## src/rtl/arm_mc_controller.sv

```systemverilog
// Control unit for the multicycle ARM datapath.
// Sequences each instruction through FETCH/DECODE and the class-specific
// execute states, keeps the NZCV flag register and evaluates the condition
// field. Every datapath select and write enable is a combinational function
// of the current state and the instruction register contents.
module arm_mc_controller (
   input  logic        clk,
   input  logic        rst,
   input  logic [31:0] Instr,
   input  logic [3:0]  ALUFlags,
   output logic        PCWrite,
   output logic        IRWrite,
   output logic        MemWrite,
   output logic        RegWrite,
   output logic        AdrSrc,
   output logic [1:0]  RegSrc,
   output logic        ALUSrcA,
   output logic [1:0]  ALUSrcB,
   output logic [1:0]  ResultSrc,
   output logic [1:0]  ImmSrc,
   output logic [1:0]  ALUControl,
   output logic [3:0]  Flags,
   output logic [3:0]  State
);

   typedef enum logic [3:0] {
      FETCH  = 4'd0,
      DECODE = 4'd1,
      MEMADR = 4'd2,
      MEMRD  = 4'd3,
      MEMWB  = 4'd4,
      MEMWR  = 4'd5,
      EXECR  = 4'd6,
      EXECI  = 4'd7,
      ALUWB  = 4'd8,
      BRANCH = 4'd9
   } state_t;

   state_t     state_q;
   logic [3:0] flags_q;
   logic [3:0] flags_d;

   // Instruction fields
   logic [3:0] cond;
   logic [1:0] op;
   logic       funct_i;
   logic [3:0] cmd;
   logic       s_bit;
   logic [3:0] rd;

   assign cond    = Instr[31:28];
   assign op      = Instr[27:26];
   assign funct_i = Instr[25];
   assign cmd     = Instr[24:21];
   assign s_bit   = Instr[20];   // S for data processing, L for memory
   assign rd      = Instr[15:12];

   // Register numbers and immediates are datapath business, not ours.
   logic unused_instr_bits;
   assign unused_instr_bits = ^{Instr[19:16], Instr[11:0]};

   // Instruction class decode
   logic is_dp, is_mem, is_br;
   logic cmd_add, cmd_sub, cmd_cmp, cmd_and, cmd_orr, dp_known;
   logic rd_is_pc;

   assign is_dp    = (op == 2'b00);
   assign is_mem   = (op == 2'b01);
   assign is_br    = (op == 2'b10);

   assign cmd_add  = (cmd == 4'b0100);
   assign cmd_sub  = (cmd == 4'b0010);
   assign cmd_cmp  = (cmd == 4'b1010);
   assign cmd_and  = (cmd == 4'b0000);
   assign cmd_orr  = (cmd == 4'b1100);
   assign dp_known = cmd_add | cmd_sub | cmd_cmp | cmd_and | cmd_orr;

   assign rd_is_pc = (rd == 4'hF);

   // RegSrc/ImmSrc follow the instruction class in every state so the
   // register file and extender are already set up while decoding.
   assign RegSrc = is_br  ? 2'b01 :
                   is_mem ? 2'b10 : 2'b00;
   assign ImmSrc = is_br  ? 2'b10 :
                   is_mem ? 2'b01 : 2'b00;

   // Condition check against the stored flags
   logic flag_n, flag_z, flag_v;
   logic cond_ex;

   assign flag_n = flags_q[3];
   assign flag_z = flags_q[2];
   assign flag_v = flags_q[0];

   // Evaluate the condition field; unlisted codes always execute
   always_comb begin
      cond_ex = 1'b1;
      case (cond)
         4'b0000: cond_ex = flag_z;
         4'b0001: cond_ex = ~flag_z;
         4'b1010: cond_ex = (flag_n == flag_v);
         4'b1011: cond_ex = (flag_n != flag_v);
         4'b1100: cond_ex = ~flag_z & (flag_n == flag_v);
         4'b1101: cond_ex = flag_z | (flag_n != flag_v);
         default: cond_ex = 1'b1;
      endcase
   end

   // ALU operation for the execute states
   logic [1:0] dp_alu_ctl;

   // Map the data-processing command to the ALU operation
   always_comb begin
      dp_alu_ctl = 2'b00;
      if (cmd_sub || cmd_cmp) dp_alu_ctl = 2'b01;
      else if (cmd_and)       dp_alu_ctl = 2'b10;
      else if (cmd_orr)       dp_alu_ctl = 2'b11;
   end

   // Flag update captured on the edge leaving an execute state; logical
   // operations leave C and V alone.
   always_comb begin
      flags_d = flags_q;
      if (state_q == EXECR || state_q == EXECI) begin
         if ((s_bit && (cmd_add || cmd_sub)) || cmd_cmp)
            flags_d = ALUFlags;
         else if (s_bit && (cmd_and || cmd_orr))
            flags_d = {ALUFlags[3:2], flags_q[1:0]};
      end
   end

   // Instruction sequencer and flag register; reset abandons any
   // partially executed instruction.
   always_ff @(posedge clk) begin
      if (rst) begin
         state_q <= FETCH;
         flags_q <= 4'b0000;
      end else begin
         flags_q <= flags_d;
         case (state_q)
            FETCH:  state_q <= DECODE;
            DECODE: begin
               if (!cond_ex)               state_q <= FETCH;
               else if (is_mem)            state_q <= MEMADR;
               else if (is_br)             state_q <= BRANCH;
               else if (is_dp && dp_known) state_q <= funct_i ? EXECI : EXECR;
               else                        state_q <= FETCH;
            end
            MEMADR: state_q <= s_bit ? MEMRD : MEMWR;
            MEMRD:  state_q <= MEMWB;
            MEMWB:  state_q <= FETCH;
            MEMWR:  state_q <= FETCH;
            EXECR:  state_q <= cmd_cmp ? FETCH : ALUWB;
            EXECI:  state_q <= cmd_cmp ? FETCH : ALUWB;
            ALUWB:  state_q <= FETCH;
            BRANCH: state_q <= FETCH;
            default: state_q <= FETCH;
         endcase
      end
   end

   // Write enables before reset gating
   logic pc_we, ir_we, mem_we, reg_we;

   // Per-state datapath controls; anything not set for a state stays 0
   always_comb begin
      pc_we      = 1'b0;
      ir_we      = 1'b0;
      mem_we     = 1'b0;
      reg_we     = 1'b0;
      AdrSrc     = 1'b0;
      ALUSrcA    = 1'b0;
      ALUSrcB    = 2'b00;
      ResultSrc  = 2'b00;
      ALUControl = 2'b00;
      case (state_q)
         FETCH: begin
            // Read instruction at PC, PC <= PC+4
            AdrSrc    = 1'b0;
            ir_we     = 1'b1;
            ALUSrcA   = 1'b1;
            ALUSrcB   = 2'b10;
            ResultSrc = 2'b10;
            pc_we     = 1'b1;
         end
         DECODE: begin
            // PC+4 again gives PC+8 for R15 reads, nothing written
            ALUSrcA   = 1'b1;
            ALUSrcB   = 2'b10;
            ResultSrc = 2'b10;
         end
         MEMADR: begin
            ALUSrcA = 1'b0;
            ALUSrcB = 2'b01;
         end
         MEMRD: begin
            AdrSrc    = 1'b1;
            ResultSrc = 2'b00;
         end
         MEMWB: begin
            ResultSrc = 2'b01;
            pc_we     = rd_is_pc;
            reg_we    = ~rd_is_pc;
         end
         MEMWR: begin
            AdrSrc    = 1'b1;
            ResultSrc = 2'b00;
            mem_we    = 1'b1;
         end
         EXECR: begin
            ALUSrcA    = 1'b0;
            ALUSrcB    = 2'b00;
            ALUControl = dp_alu_ctl;
         end
         EXECI: begin
            ALUSrcA    = 1'b0;
            ALUSrcB    = 2'b01;
            ALUControl = dp_alu_ctl;
         end
         ALUWB: begin
            ResultSrc = 2'b00;
            pc_we     = rd_is_pc;
            reg_we    = ~rd_is_pc;
         end
         BRANCH: begin
            // A holds PC+8 because RegSrc[0] selects R15 for RA1
            ALUSrcA   = 1'b0;
            ALUSrcB   = 2'b01;
            ResultSrc = 2'b10;
            pc_we     = 1'b1;
         end
         default: begin
            pc_we = 1'b0;
         end
      endcase
   end

   // No architectural state may change while reset is held
   assign PCWrite  = pc_we  & ~rst;
   assign IRWrite  = ir_we  & ~rst;
   assign MemWrite = mem_we & ~rst;
   assign RegWrite = reg_we & ~rst;

   assign Flags = flags_q;
   assign State = state_q;

endmodule
```

## config.mk

```make
export PLATFORM = ihp-sg13g2
export DESIGN_NAME = arm_mc_controller
export DESIGN_NICKNAME = d
export VERILOG_FILES = /design/src/rtl/arm_mc_controller.sv
export SDC_FILE = /design/constraint.sdc
export NUM_CORES = 1
export LEC_CHECK = 0
export ABC_AREA = 1
export BUFFER_PORTS_ARGS = -buffer_cell sg13g2_buf_4
export CAP_MARGIN = 20
export CORE_AREA = 35 35 98 101
export DETAILED_ROUTE_END_ITERATION = 7
export DIE_AREA = 0 0 133 136
export PLACE_DENSITY = 0.76
export SYNTH_ARGS = -nofsm -noshare
export SYNTH_HDL_FRONTEND = slang
export SYNTH_SLANG_ARGS = --single-unit
```

## constraint.sdc

```tcl
create_clock -name clk -period 1 [get_ports clk]
set_input_delay 0.25 -clock clk [delete_from_list [all_inputs] [get_ports clk]]
set_output_delay 0.25 -clock clk [all_outputs]
set_load 0.01 [all_outputs]
```

; ---- Yosys cells after proc, flatten, opt, wreduce, memory -nomap -nowiden
; Cells that the tools add are included.
; Widths: inputs -> output; s select.
[totals]
regBits = 8
latch_bits = 0
ramBits = 0
rom_bits = 0
word_cells = 88
memories = 0
[classes]
addsub = 0
multipliers = 0
div_mod_pow = 0
n_lt_le_gt_ge = 0
eq_ne = 23
shifts = 0
mux = 27
bitwise_logic = 13
reduce_logical = 22
[op_table]
columns = operator, count
row1 = $eq 4x4->1 const B, 9
row2 = $mux 4, 6
row3 = $eq 4x3->1 const B, 5
row4 = $pmux 4 s5, 1
row5 = $mux 2, 7
row6 = $eq 4x2->1 const B, 3
row7 = $logic_not 4->1, 3
row8 = $reduce_or 2->1, 5
row9 = $eq 4x1->1 const B, 2
row10 = $pmux 2 s2, 2
row11 = $mux 1, 7
row12 = $mux 3, 2
row13 = $pmux 1 s6, 1
row14 = $reduce_or 3->1, 2
row15 = $and 1x1->1, 5
row16 = $logic_or 1x1->1, 5
row17 = $or 1x1->1, 5
row18 = $reduce_and 2->1, 2
row19 = $logic_and 1x1->1, 3
row20 = $not 1->1, 3
row21 = $eq 2x1->1 const B, 1
row22 = $eq 2x2->1 const B, 1
row23 = $logic_not 2->1, 1
row24 = $pmux 1 s2, 1
row25 = other kinds (3), 3

; ---- Longest topological paths before layout
; Gate-level depths: netlist of run 1.
[depth]
depth_word = 11
mapped_depth = 10
ltp_nobuf = 10

; ---- Worst setup path before layout of run 1
; OpenSTA, ideal clock, no wires.
[synth_timing]
kind = flip-flop to flip-flop
startpoint = register state_q[3], in the netlist State[3]
endpoint = register flags_q[3], in the netlist Flags[3]
setup_time_ns = 0.123
t_arrival_ns = 0.783
slack_ns = 0.094
stages_incl_launch_ff = 10
n_path_buf = 0
synth_period_minus_slack_ns = 0.906
path_cell_list = dfrbpq_1 > inv_4 > nand2_2 > nor2_2 > inv_2 > a21oi_2 > nand2_2 > nand2_2 > o21ai_1 > a21oi_1
[synth_via]
elab_chain_len = 3
elab_cells_between_ends = 4
[synth_lines]
columns = item, line
row1 = "start, declared", 39  ; state_t state_q;
row2 = "start signal, assigned", 146  ; else if (is_dp && dp_known) state_q <= funct_i ? EXECI : EXECR;
row3 = "start signal, assigned", 149  ; MEMADR: state_q <= s_bit ? MEMRD : MEMWR;
row4 = "start signal, assigned", 153  ; EXECR: state_q <= cmd_cmp ? FETCH : ALUWB;
row5 = $eq 4x3->1, 124  ; if (state_q == EXECR || state_q == EXECI) begin
row6 = $logic_or 1x1->1 (*), 124
row7 = $reduce_and 2->1 (no source line) (*), n/a
row8 = "end signal, assigned", 139  ; flags_q <= flags_d;
row9 = "end, declared", 40  ; logic [3:0] flags_q;
; Mark *: on every way between the ends. The rest lies on a longest branch, timed or not.
; A chain may end at the register's enable or synchronous reset.

; ---- Worst setup path in the final report of run 1
[layout_timing]
startpoint = register state_q[3], in the netlist State[3]
endpoint = output port PCWrite
[layout_via]
elab_chain_len = 4
elab_cells_between_ends = 8
[layout_lines]
columns = item, line
row1 = "$eq 4x4->1, or another cell as far along", 176  ; case (state_q)
row2 = $reduce_or 2->1 (no source line), n/a
row3 = $pmux 1 s2 (*), 176
row4 = $and 1x1->1 (*), 239  ; assign PCWrite = pc_we & ~rst;
row5 = "end, declared", 11  ; output logic PCWrite,
; Marks and branches as above.

==> results of run 1 <==
[registers in the layout, indices dropped and copies added (netlist names)]
name   flops
Flags      4
State      4
[area by class of cell]
| type | instances | area (µm²) |
|---|---|---|
| multi-input cells | 89 | 856 |
| inverters | 21 | 134 |
| flip-flops and latches | 8 | 403 |
| repair buffers | 85 | 971 |
| fillers | 201 | 1350 |
| tie cells | 8 | 58.1 |
| clock buffers | 3 | 27.2 |
[Yosys cell counts]
cell type	n	area share, %
sg13g2_dfrbpq_1	8	29
sg13g2_xnor2_1	2	2.2
sg13g2_nor2_2	3	2.5
sg13g2_nand3_1	10	6.8
sg13g2_o21ai_1	10	6.8
sg13g2_nand2_1	24	13
sg13g2_and2_1	1	0.68
sg13g2_nor2b_1	1	0.68
sg13g2_nand4_1	3	2.5
sg13g2_inv_1	17	6.9
sg13g2_tiehi	1	0.54
sg13g2_inv_4	1	0.82
sg13g2_inv_2	3	1.6
sg13g2_nand3b_1	1	0.95
sg13g2_nand2_2	3	2.5
sg13g2_a21oi_1	13	8.9
sg13g2_nor3_1	3	2.0
sg13g2_a21oi_2	1	1.1
sg13g2_nor2_1	12	6.5
sg13g2_nand2b_1	2	1.4
sg13g2_buf_1	4	2.2
[layer usage]
metal   global-route usage [%]  vias to the layer above
Metal4                       0                        0
Metal1                       -                      575
Metal3                    5.37                       16
Metal5                       0                        -
Metal2                    9.63                      472
[cells by family (layout without fill, tap and decap cells)]
group,Yosys count,in the layout,synth area share [%]
flops,8,8,29.4
simple gates,63,63,39.5
compound gates,24,24,16.8
other cells,1,8,0.545
buf+inv,25,109,11.6
xor+xnor,2,2,2.18
[power groups by stage]
stage	clock [µW]	sequential [µW]	combinational, µW
4_1_cts	129	450	249
5_1_grt	146	450	290
6_report	131	450	265
2_1_floorplan	0	457	84.7
3_3_place_gp	0	454	217
3_5_place_dp	0	454	225
[through the flow]
step                hold WS, ns  instance area, µm²
global route              0.267                2450
floorplan                 0.290                1380
detailed placement        0.292                2120
CTS                       0.265                2340
global placement          0.279                2120
finish                    0.266                2450
[cell usage in the layout (no fill, tap or decap), types with 3 or more instances in the layout]
cell type / n
sg13g2_dfrbpq_2: 6
sg13g2_nor2_1: 9
sg13g2_nand2_1: 17
sg13g2_nand3_1: 10
sg13g2_buf_1: 35
sg13g2_o21ai_1: 10
sg13g2_buf_2: 8
sg13g2_inv_1: 14
sg13g2_inv_2: 5
sg13g2_a21oi_1: 8
sg13g2_nor2_2: 6
sg13g2_buf_4: 43
sg13g2_nand2_2: 10
sg13g2_a21oi_2: 6
sg13g2_tiehi: 8
sg13g2_nand4_1: 3
[path summary, 6_finish.rpt]
check	depth (start not counted)	slack (ns)	to	startpoint
max reg2reg	10	-0.15	Flags[2]	State[2]
min reg2reg	2	0.30	Flags[1]	Flags[1]
min	3	0.27	Flags[3]	ALUFlags[3]
max	7	-0.18	PCWrite	State[3]
[critical path: stages, from the launching register on]
cell	delay [ns]
sg13g2_dfrbpq_2	0.21
sg13g2_buf_1	0.09
sg13g2_buf_1	0.08
sg13g2_nand2_2	0.05
sg13g2_a21oi_2	0.07
sg13g2_nand2_2	0.06
sg13g2_o21ai_1	0.09
sg13g2_buf_4	0.12
[what timing repair did]
item | CTS | global route
hold buffers | 0 | 0
resized for setup | 18 | 15
endpoints found under the setup margin | 15 | 20
pin swaps | 13 | 13
cloned | 0 | 0
setup buffers | 19 | 11
==> reports/results.env, run 1 <==
STATUS='finished with violations'
VIOLATIONS='setup timing'
VIAS_PER_CELL=4.97
DRIVE_ABOVE_1_SHARE_PCT=42.1
SEQ_POWER_SHARE_PCT=53.2
RSZ_0062_RAISED_AFTER_GLOBAL_ROUTING='yes'
NUM_IO_PINS=62
YS_TYPES=21
NUM_ROWS=16
LAYOUT.CORE_UTILIZATION_PCT=64.4
CLOCK-ROOT-BUFFER='sg13g2_buf_2'
POWER.SHARE.COMBINATIONAL_PCT=31.3
N_TAP_CELL=0
DETAILEDPLACE.WORSTSLACK_NS=-0.0734
GLOBAL_ROUTE_WIRE_LENGTH_BEFORE_REPAIR_MM=7.22
REPORT.FINAL.HOLD_VIOL_COUNT=0
TIMING.CRITICAL_PATH.ARRIVAL_NS=0.93
POWER.CLOCK.FRACTION_PCT=15.5
DRTPASS1ITERATIONS=4
NUMBER_OF_MAX_FANOUT_VIOLATIONS_IN_THE_FINAL_REPORT=0
ANTENNA_FOUND_INITIAL=0
VIA_COUNT=1063
FLOORPLAN.CORE_AREA_UM2=3800
TOTAL_LEAKAGE_POWER_uW=0.105
ROUTED_LENGTH_ON_METAL4_UM=84
TOTAL_DIE_AREA_UM2=18100
ACHIEVABLE-FREQUENCY_GHz=0.848
GRT_OVERFLOW=0
FIRST_GLOBAL_VIAS=1050
CLOCK_TREE.BUFFER_DEPTH=2
HOLD_PATH.CLASS='input pin to flip-flop'
AVGROUTEDWIREPERCELL_UM=23.8
FINAL_CRITICAL_PATH_SETUP_SLACK_NS=-0.180
DIE-WIDTH_UM=133
GRT.TOTAL_USAGE_PCT=3.63
SYNTHTOLAYOUTAREAGROWTH_PCT=83.9
CLK_SLEW_ON_WORST_S_H_PATHS_NS=0.05
FIN_SKEW_NS=0.00765
GLOBALPLACE.CONGESTION=0.536
REGISTER_AREA_SHARE_AFTER_SYNTHESIS_PCT=29.4
DRT-TOTAL-WL_MM=5.09
INTERNAL_POWER_CONTRIBUTION_uW=639
DRV_SLEW=0
PORT_BUFFERS=45
INSERTION_DELAY_NS=0.16
WORSTSETUPSTARTPOINTTYPE='flip-flop'
IR_WORST_VDD_V=0.00676
FINAL.MIN_CLOCK_PERIOD_NS=1.18
REMAINING_DRC_ERRORS=0
REQUIRED_NS=0.75
START_UTIL_PCT=35.0
DPL.CELL_COUNT=187
ENDPOINT_KIND='primary output'
MAX_SLEW.WORST_PIN.SLEW_NS=0.207
DP.FINAL_HPWL_MM=4.11
CTS_TREE='done'
POST_LAYOUT_CELL_COUNT=214
COUNT_OF_YOSYS_WARNINGS_DURING_SYNTHESIS=1
PERIOD_UTILIZATION_PCT=118
POWERDENSITY_nW_PER_UM2=345
CRITICAL_PATH_PEAK_FANOUT=4
DETAIL_ROUTE.ITER0.VIOLATIONS=46
ROUTED_WL_METAL3_MM=2.07
SYN_INST=123
MAXIMUM_NUMBER_OF_PINS_ON_ONE_NET_BEFORE_GLOBAL_ROUTE_REPAIR=7
SYN_AREA_UM2=1330
DESIGN_POWER_TOTAL_uW=846
TOP_SIGNAL_LAYER_USED='Metal4'
NETSWITCHINGPOWER_uW=207
P_SW_SHARE_PCT=24.5
CTS_INSERTED_BUFFERS=3
TIMING.SLEW.HEADROOM_PCT=91.7
NUMBER_OF_NETS_WITH_ANTENNA_VIOLATIONS_AFTER_ROUTING=0
ROUTEDLENGTHMETAL2_MM=2.94
DIE_HEIGHT_UM=136
HTREE_LEVELS=1
POSTSYNTHREGISTERBITS=8
DRV_CAP=0
FIN_SETUP_TNS_NS=-1.99
CLOCK_SINK_TOTAL=8
SETUP_VIOLATIONS=17
SYNTH_AREA_PER_INST_UM2=10.8
INSERTEDDIODECOUNT=0
FINALNETCOUNT=254
CRITICAL_PATH_CLASS='flip-flop to primary output'
Power figures use the tool's default switching activity.
==> run 2, diff against run 1 <==
==> constraint.sdc (replaced) <==
create_clock -name clk -period 1 [get_ports clk]
set_input_delay 0.25 -clock clk [delete_from_list [all_inputs] [get_ports clk]]
set_output_delay 0.25 -clock clk [all_outputs]
set_load 0.05 [all_outputs]
==> reports/results.env, run 2 (same netlist as run 1, synthesis figures left out) <==
MAX_SLEW.WORST_PIN.SLEW_NS=0.234
MAXIMUM_NUMBER_OF_PINS_ON_ONE_NET_BEFORE_GLOBAL_ROUTE_REPAIR=8
TIMING.SLEW.HEADROOM_PCT=90.7
POST_LAYOUT_CELL_COUNT=213
CTS_INSERTED_BUFFERS=3
REQUIRED_NS=0.75
GRT_OVERFLOW=0
LAYOUT_COMMONEST_CELL='sg13g2_buf_4'
CP_SLOWEST_STAGE_DELAY_NS=0.23
SETUP_VIOLATIONS=19
DRV_CAP=0
POWERDENSITY_nW_PER_UM2=372
FINALNETCOUNT=252
DIE_HEIGHT_UM=136
PATH_BUF_INV=2
VIAS_PER_CELL=5.17
PERIOD_UTILIZATION_PCT=118
CRITICAL_PATH_PEAK_FANOUT=5
WORSTSETUPSTARTPOINTTYPE='flip-flop'
CRITICAL_PATH_CLASS='flip-flop to primary output'
DETAIL_ROUTE.ITER0.VIOLATIONS=45
HOLDBUFCOUNTCTS=0
CRIT_PATH_TOP_DELAY_CELL='sg13g2_dfrbpq_2'
DESIGN_POWER_TOTAL_uW=951
START_UTIL_PCT=35.0
ACHIEVABLE-FREQUENCY_GHz=0.850
INSERTEDDIODECOUNT=0
TOTAL_DIE_AREA_UM2=18100
DRIVE_ABOVE_1_SHARE_PCT=46.9
CRIT_TOP_CELL='sg13g2_nand2_2'
STATUS='finished with violations'
HOLD_PATH.CLASS='input pin to flip-flop'
INSERTION_DELAY_NS=0.16
FIN_SKEW_NS=0.00115
DRTPASS1ITERATIONS=4
NUM_IO_PINS=62
FINISHED_LAYOUT_CELL_AREA_UM2=2550
CRIT_PATH_CELL_TRACE='buf_1, nand2_2, a21oi_2, nand2_2, o21ai_1, buf_4'
WHS_NS=0.253
FINAL.MIN_CLOCK_PERIOD_NS=1.18
CLOCK_SINK_TOTAL=8
TOTAL_LEAKAGE_POWER_uW=0.103
NUMBER_OF_MAX_FANOUT_VIOLATIONS_IN_THE_FINAL_REPORT=0
PLACEMENT.CELL_AREA_UM2=2190
GLOBALPLACE.CONGESTION=0.543
FIRST_GLOBAL_VIAS=1012
FLOORPLAN.CORE_AREA_UM2=3800
PORT_BUFFERS=45
NUMBER_OF_NETS_WITH_ANTENNA_VIOLATIONS_AFTER_ROUTING=0
REMAINING_DRC_ERRORS=0
HTREE_LEVELS=1
DRT-TOTAL-WL_MM=5.07
DRV_SLEW=0
NUM_ROWS=16
GRT.TOTAL_USAGE_PCT=3.40
N_TAP_CELL=0
TIMING.CRITICAL_PATH.ARRIVAL_NS=0.93
DIE-WIDTH_UM=133
REPORT.FINAL.HOLD_VIOL_COUNT=0
CLK_SLEW_ON_WORST_S_H_PATHS_NS=0.06
ENDPOINT_KIND='primary output'
CLOCK_TREE.BUFFER_DEPTH=2
SYNTHTOLAYOUTAREAGROWTH_PCT=91.7
CTS_TREE='done'
ANTENNA_FOUND_INITIAL=0
IR_WORST_VDD_V=0.00312
CLOCK-ROOT-BUFFER='sg13g2_buf_2'
FINAL_CRITICAL_PATH_SETUP_SLACK_NS=-0.176
DP.FINAL_HPWL_MM=4.00
PATH_DELAY_FAMILY='buffers and inverters'
VIA_COUNT=1102
RSZ_0062_RAISED_AFTER_GLOBAL_ROUTING='yes'
FIN_SETUP_TNS_NS=-1.66
VIOLATIONS='setup timing'
AVGROUTEDWIREPERCELL_UM=23.8
DPL.CELL_COUNT=188
LAYOUT_COMMON_CELLS='sg13g2_buf_4 (35), sg13g2_buf_1 (27), sg13g2_nand2_1 (16)'
GLOBAL_ROUTE_WIRE_LENGTH_BEFORE_REPAIR_MM=6.73
==> run 2: changes by cell type in the layout (fill, tap and decap cells not counted) <==
cell            change
sg13g2_buf_8        +9
sg13g2_buf_1        -8
sg13g2_buf_4        -8
sg13g2_buf_2        +6
sg13g2_nor2_1       -3
sg13g2_nor2_2       +3
sg13g2_inv_2        -1
sg13g2_inv_4        +1
sg13g2_nand2_1      -1
sg13g2_nand2_2      +1
sg13g2_nor3_1       +1
sg13g2_nor3_2       -1
==> run 2: final timing paths <==
kind / start / end / slack [ns] / cells past startpoint
hold reg to reg: Flags[1] / Flags[1] / 0.31 / 2
setup / recovery: State[3] / PCWrite / -0.18 / 6
setup reg to reg: State[3] / Flags[3] / -0.06 / 10
hold / removal: ALUFlags[2] / Flags[2] / 0.25 / 3
==> run 2: area by class of cell <==
type,count,area (µm²)
clock buffers,4,34.5
fillers,188,1250
inverters,21,138
multi-input cells,89,864
flip-flops and latches,8,403
tie cells,8,58.1
repair buffers,83,1060
==> run 2: through the flow <==
| step | util, % | setup WS (ns) |
|---|---|---|
| 2_1_floorplan | - | -0.159 |
| 3_3_place_gp | 57.5 | -0.0649 |
| 3_5_place_dp | 57.5 | -0.0957 |
| 4_1_cts | 62.6 | -0.165 |
| 5_1_grt | 67.1 | -0.228 |
| 6_report | 67.1 | -0.176 |
==> run 2: worst register-to-register path, stage delays in order, from the launching register on <==
cell             delay (ns)
sg13g2_dfrbpq_2        0.23
sg13g2_inv_4           0.04
sg13g2_nand2_2         0.07
sg13g2_nor2_2          0.13
sg13g2_inv_2           0.05
sg13g2_buf_1           0.07
sg13g2_a21oi_2         0.06
sg13g2_nand2_2         0.08
sg13g2_nand2_2         0.06
sg13g2_o21ai_1         0.06
sg13g2_a21oi_1         0.07
==> run 2: where the power goes <==
part           internal, µW  switching [µW]
registers               444            8.72
logic                   158             190
clock network          70.7            79.2
total                   673             278
==> run 2: what timing repair did <==
item	4_1_cts	5_1_grt
gates resized for setup	12	20
setup buffers	9	12
gates cloned	0	0
endpoints found under the setup margin	11	20
pin swaps	6	13
==> run 2: routing by layer <==
metal	routed length [µm]	vias up	part of all wire (%)	track usage, %
Metal5	0	-	0	0
Metal3	2220	44	44	5.45
Metal2	2470	487	49	8.34
Metal1	-	571	-	-
Metal4	374	0	7.4	0.152
==> run 3, diff against run 2 <==
--- a/config.mk
+++ b/config.mk
@@ -5,13 +5,13 @@
 export SDC_FILE = /design/constraint.sdc
 export NUM_CORES = 1
 export LEC_CHECK = 0
-export ABC_AREA = 1
+export ABC_AREA = 0
 export BUFFER_PORTS_ARGS = -buffer_cell sg13g2_buf_4
 export CAP_MARGIN = 20
 export CORE_AREA = 35 35 98 101
 export DETAILED_ROUTE_END_ITERATION = 7
 export DIE_AREA = 0 0 133 136
-export PLACE_DENSITY = 0.76
+export PLACE_DENSITY = 0.77
 export SYNTH_ARGS = -nofsm -noshare
 export SYNTH_HDL_FRONTEND = slang
 export SYNTH_SLANG_ARGS = --single-unit
==> reports/results.env, run 3 <==
PERIOD_UTILIZATION_PCT=117
POWER.SHARE.COMBINATIONAL_PCT=37.6
START_UTIL_PCT=36.6
CTS_TREE='done'
LAYOUT_COMMONEST_CELL='sg13g2_buf_4'
NUM_ROWS=16
YOSYS-TOP-CELLS-COUNT='sg13g2_nor2_1 (11), sg13g2_a21oi_1 (10), sg13g2_nand2b_1 (10), sg13g2_o21ai_1 (10)'
GRT.TOTAL_USAGE_PCT=3.59
HOLD_PATH.CLASS='input pin to flip-flop'
MAXIMUM_NUMBER_OF_PINS_ON_ONE_NET_BEFORE_GLOBAL_ROUTE_REPAIR=8
CLK_SLEW_ON_WORST_S_H_PATHS_NS=0.06
STARTPOINT='State[2]'
DRTPASS1ITERATIONS=4
SYNTHTOLAYOUTAREAGROWTH_PCT=82.3
CTS_INSERTED_BUFFERS=3
WORSTSETUPSTARTPOINTTYPE='flip-flop'
IR_WORST_VDD_V=0.00236
TOTAL_LEAKAGE_POWER_uW=0.104
DRIVE_ABOVE_1_SHARE_PCT=42.4
FINAL_CRITICAL_PATH_SETUP_SLACK_NS=-0.167
SYN_AREA_UM2=1390
SYN_INST=110
CRIT_PATH_CELL_TRACE='nor2b_2, nand3b_1, buf_4, nor3_2, buf_8'
P_SW_SHARE_PCT=27.5
ACHIEVABLE-FREQUENCY_GHz=0.857
LAYOUT_COMMON_CELLS='sg13g2_buf_4 (32), sg13g2_buf_1 (25), sg13g2_buf_8 (17)'
POSTSYNTHREGISTERBITS=8
TIMING.CRITICAL_PATH.ARRIVAL_NS=0.92
PORT_BUFFERS=45
HOLDBUFCOUNTCTS=0
MOST_COMMON_CELL_IN_THE_NETLIST='sg13g2_nor2_1'
NUMBER_OF_NETS_WITH_ANTENNA_VIOLATIONS_AFTER_ROUTING=0
POST_LAYOUT_CELL_COUNT=191
CLOCK_SINK_TOTAL=8
R2R_SLACK_NS=-0.10
RSZ_0062_RAISED_AFTER_GLOBAL_ROUTING='yes'
SYNTH_TOP_AREA_SHARE_PCT=28.1
ROUTED_LENGTH_ON_METAL4_UM=69
VIAS_PER_CELL=5.30
NUM_IO_PINS=62
PATH_BUF_INV=2
CLOCK-ROOT-BUFFER='sg13g2_buf_2'
VIOLATIONS='setup timing'
NUMBER_OF_MAX_FANOUT_VIOLATIONS_IN_THE_FINAL_REPORT=0
DRV_SLEW=0
TIMING.SLEW.HEADROOM_PCT=92.8
POWER.CLOCK.FRACTION_PCT=15.2
ANTENNA_FOUND_INITIAL=0
REPORT.FINAL.HOLD_VIOL_COUNT=0
GRT_OVERFLOW=0
LAYOUT.CORE_UTILIZATION_PCT=66.8
COUNT_OF_YOSYS_WARNINGS_DURING_SYNTHESIS=1
N_TAP_CELL=0
REMAINING_DRC_ERRORS=0
DETAIL_ROUTE.ITER0.VIOLATIONS=39
INSERTION_DELAY_NS=0.15
SYNTH.AREA.TOP_CELLS='sg13g2_dfrbpq_1 (28%), sg13g2_a21oi_1 (6.5%), sg13g2_nand2b_1 (6.5%), sg13g2_o21ai_1 (6.5%), sg13g2_nor2_1 (5.7%)'
HTREE_LEVELS=1
DPL.CELL_COUNT=171
AVGROUTEDWIREPERCELL_UM=25.5
GLOBAL_ROUTE_WIRE_LENGTH_BEFORE_REPAIR_MM=7.06
CP-ENDPOINT='ALUControl[1]'
ROUTED_WL_METAL3_MM=1.94
ROUTEDLENGTHMETAL2_MM=2.86
INTERNAL_POWER_CONTRIBUTION_uW=694
SYNTHDOMINANTAREACELLTYPE='sg13g2_dfrbpq_1'
DETAILEDPLACE.WORSTSLACK_NS=-0.232
INSERTEDDIODECOUNT=0
DIE_HEIGHT_UM=136
FIN_SKEW_NS=0.00353
FIRST_GLOBAL_VIAS=991
REQUIRED_NS=0.75
CRIT_PATH_TOP_DELAY_CELL='sg13g2_dfrbpq_2'
DRV_CAP=0
MAX_SLEW.WORST_PIN.SLEW_NS=0.179
WORST-PATH-STAGES=5
CP_SLOWEST_STAGE_DELAY_NS=0.19
WORST_R2R_STARTPOINT='State[2]'
REGISTER_AREA_SHARE_AFTER_SYNTHESIS_PCT=28.1
GLOBALPLACE.CONGESTION=0.517
CRITICAL_PATH_CLASS='flip-flop to primary output'
DP.FINAL_HPWL_MM=4.07
YS_TYPES=27
DRT-TOTAL-WL_MM=4.87
CRITICAL_PATH_PEAK_FANOUT=4
SEQ_POWER_SHARE_PCT=47.3
WORST_R2R_ENDPOINT='Flags[2]'
PATH_DELAY_FAMILY='simple AND/OR/NAND/NOR gates'
FINALNETCOUNT=230
STATUS='finished with violations'
DIE-WIDTH_UM=133
SYNTH_AREA_PER_INST_UM2=12.7
CLOCK_TREE.BUFFER_DEPTH=2
MOST_FREQUENTLY_USED_FLOP_MASTER_AFTER_SYNTHESIS='sg13g2_dfrbpq_1'
NETSWITCHINGPOWER_uW=264
FIN_SETUP_TNS_NS=-1.48
REG2REG_DEPTH=7
POWERDENSITY_nW_PER_UM2=377
FLOORPLAN.CORE_AREA_UM2=3800
SETUP_VIOLATIONS=16
TOTAL_DIE_AREA_UM2=18100
ENDPOINT_KIND='primary output'
VIA_COUNT=1013
FINAL.MIN_CLOCK_PERIOD_NS=1.17
==> run 3: changes by cell type in the layout (fill, tap and decap cells not counted), moves of 8 or more <==
cell	delta
sg13g2_nand2_2	-11
sg13g2_inv_1	-11
sg13g2_nand2b_1	+8
sg13g2_nand2_1	-8
==> run 3: area by class of cell <==
class	count	area, µm²
inverters	3	16.3
multi-input cells	90	943
tie cells	8	58.1
repair buffers	78	1090
clock buffers	4	34.5
flip-flops and latches	8	403
fillers	194	1260
==> run 3: power groups by stage <==
stage / registers (µW) / logic [µW] / clock network [µW]
2_1_floorplan: 471 / 169 / 0
3_3_place_gp: 459 / 293 / 0
3_5_place_dp: 459 / 300 / 0
4_1_cts: 452 / 359 / 147
5_1_grt: 454 / 383 / 162
6_report: 453 / 360 / 145
==> run 3: repair_timing <==
action / CTS / global route
pin swaps: 12 / 4
cloned: 0 / 0
setup buffers: 15 / 2
setup endpoints to repair: 14 / 21
resized for setup: 29 / 2
==> run 3: worst min-delay path by stage <==
stage,slack [ns],end,depth (start not counted),from
CTS,0.26,Flags[0],3,ALUFlags[0]
global placement,0.30,Flags[1],2,Flags[1]
floorplan,0.30,Flags[0],1,rst
finish,0.26,Flags[0],3,ALUFlags[0]
detailed placement,0.31,Flags[1],2,Flags[1]
global route,0.26,Flags[1],3,ALUFlags[1]
==> run 3: kinds of logic (layout without fill, tap and decap cells) <==
group | count (synthesis) | count (layout) | share of synthesized area [%]
other | 1 | 8 | 0.521
AO/OA/AOI/OAI | 22 | 22 | 14.7
AND/OR/NAND/NOR | 64 | 64 | 43.2
buffers and inverters | 11 | 85 | 9.25
XOR/XNOR | 4 | 4 | 4.17
flip-flops | 8 | 8 | 28.1
==> run 3: per-layer routing <==
layer   share of wire (%)  up-vias  GRT usage [%]
Metal3                 40       21           4.89
Metal2                 59      456           10.1
Metal5                  0        -              0
Metal1                  -      536              -
Metal4                1.4        0              0
==> run 3: through the flow <==
| step | total power (µW) | hold slack (ns) | area [µm²] |
|---|---|---|---|
| finish | 958 | 0.261 | 2540 |
| global route | 999 | 0.264 | 2540 |
| detailed placement | 759 | 0.305 | 2180 |
| CTS | 958 | 0.257 | 2540 |
| floorplan | 640 | 0.303 | 1540 |
| global placement | 752 | 0.297 | 2180 |
==> run 3: worst register-to-register path, delay by kind of cell, from the launching register on <==
family / cells / stage delay [ns]
buffers and inverters: 2 / 0.18
DFF: 1 / 0.19
AOI/OAI and AO/OA: 1 / 0.09
and+or+nand+nor: 4 / 0.52
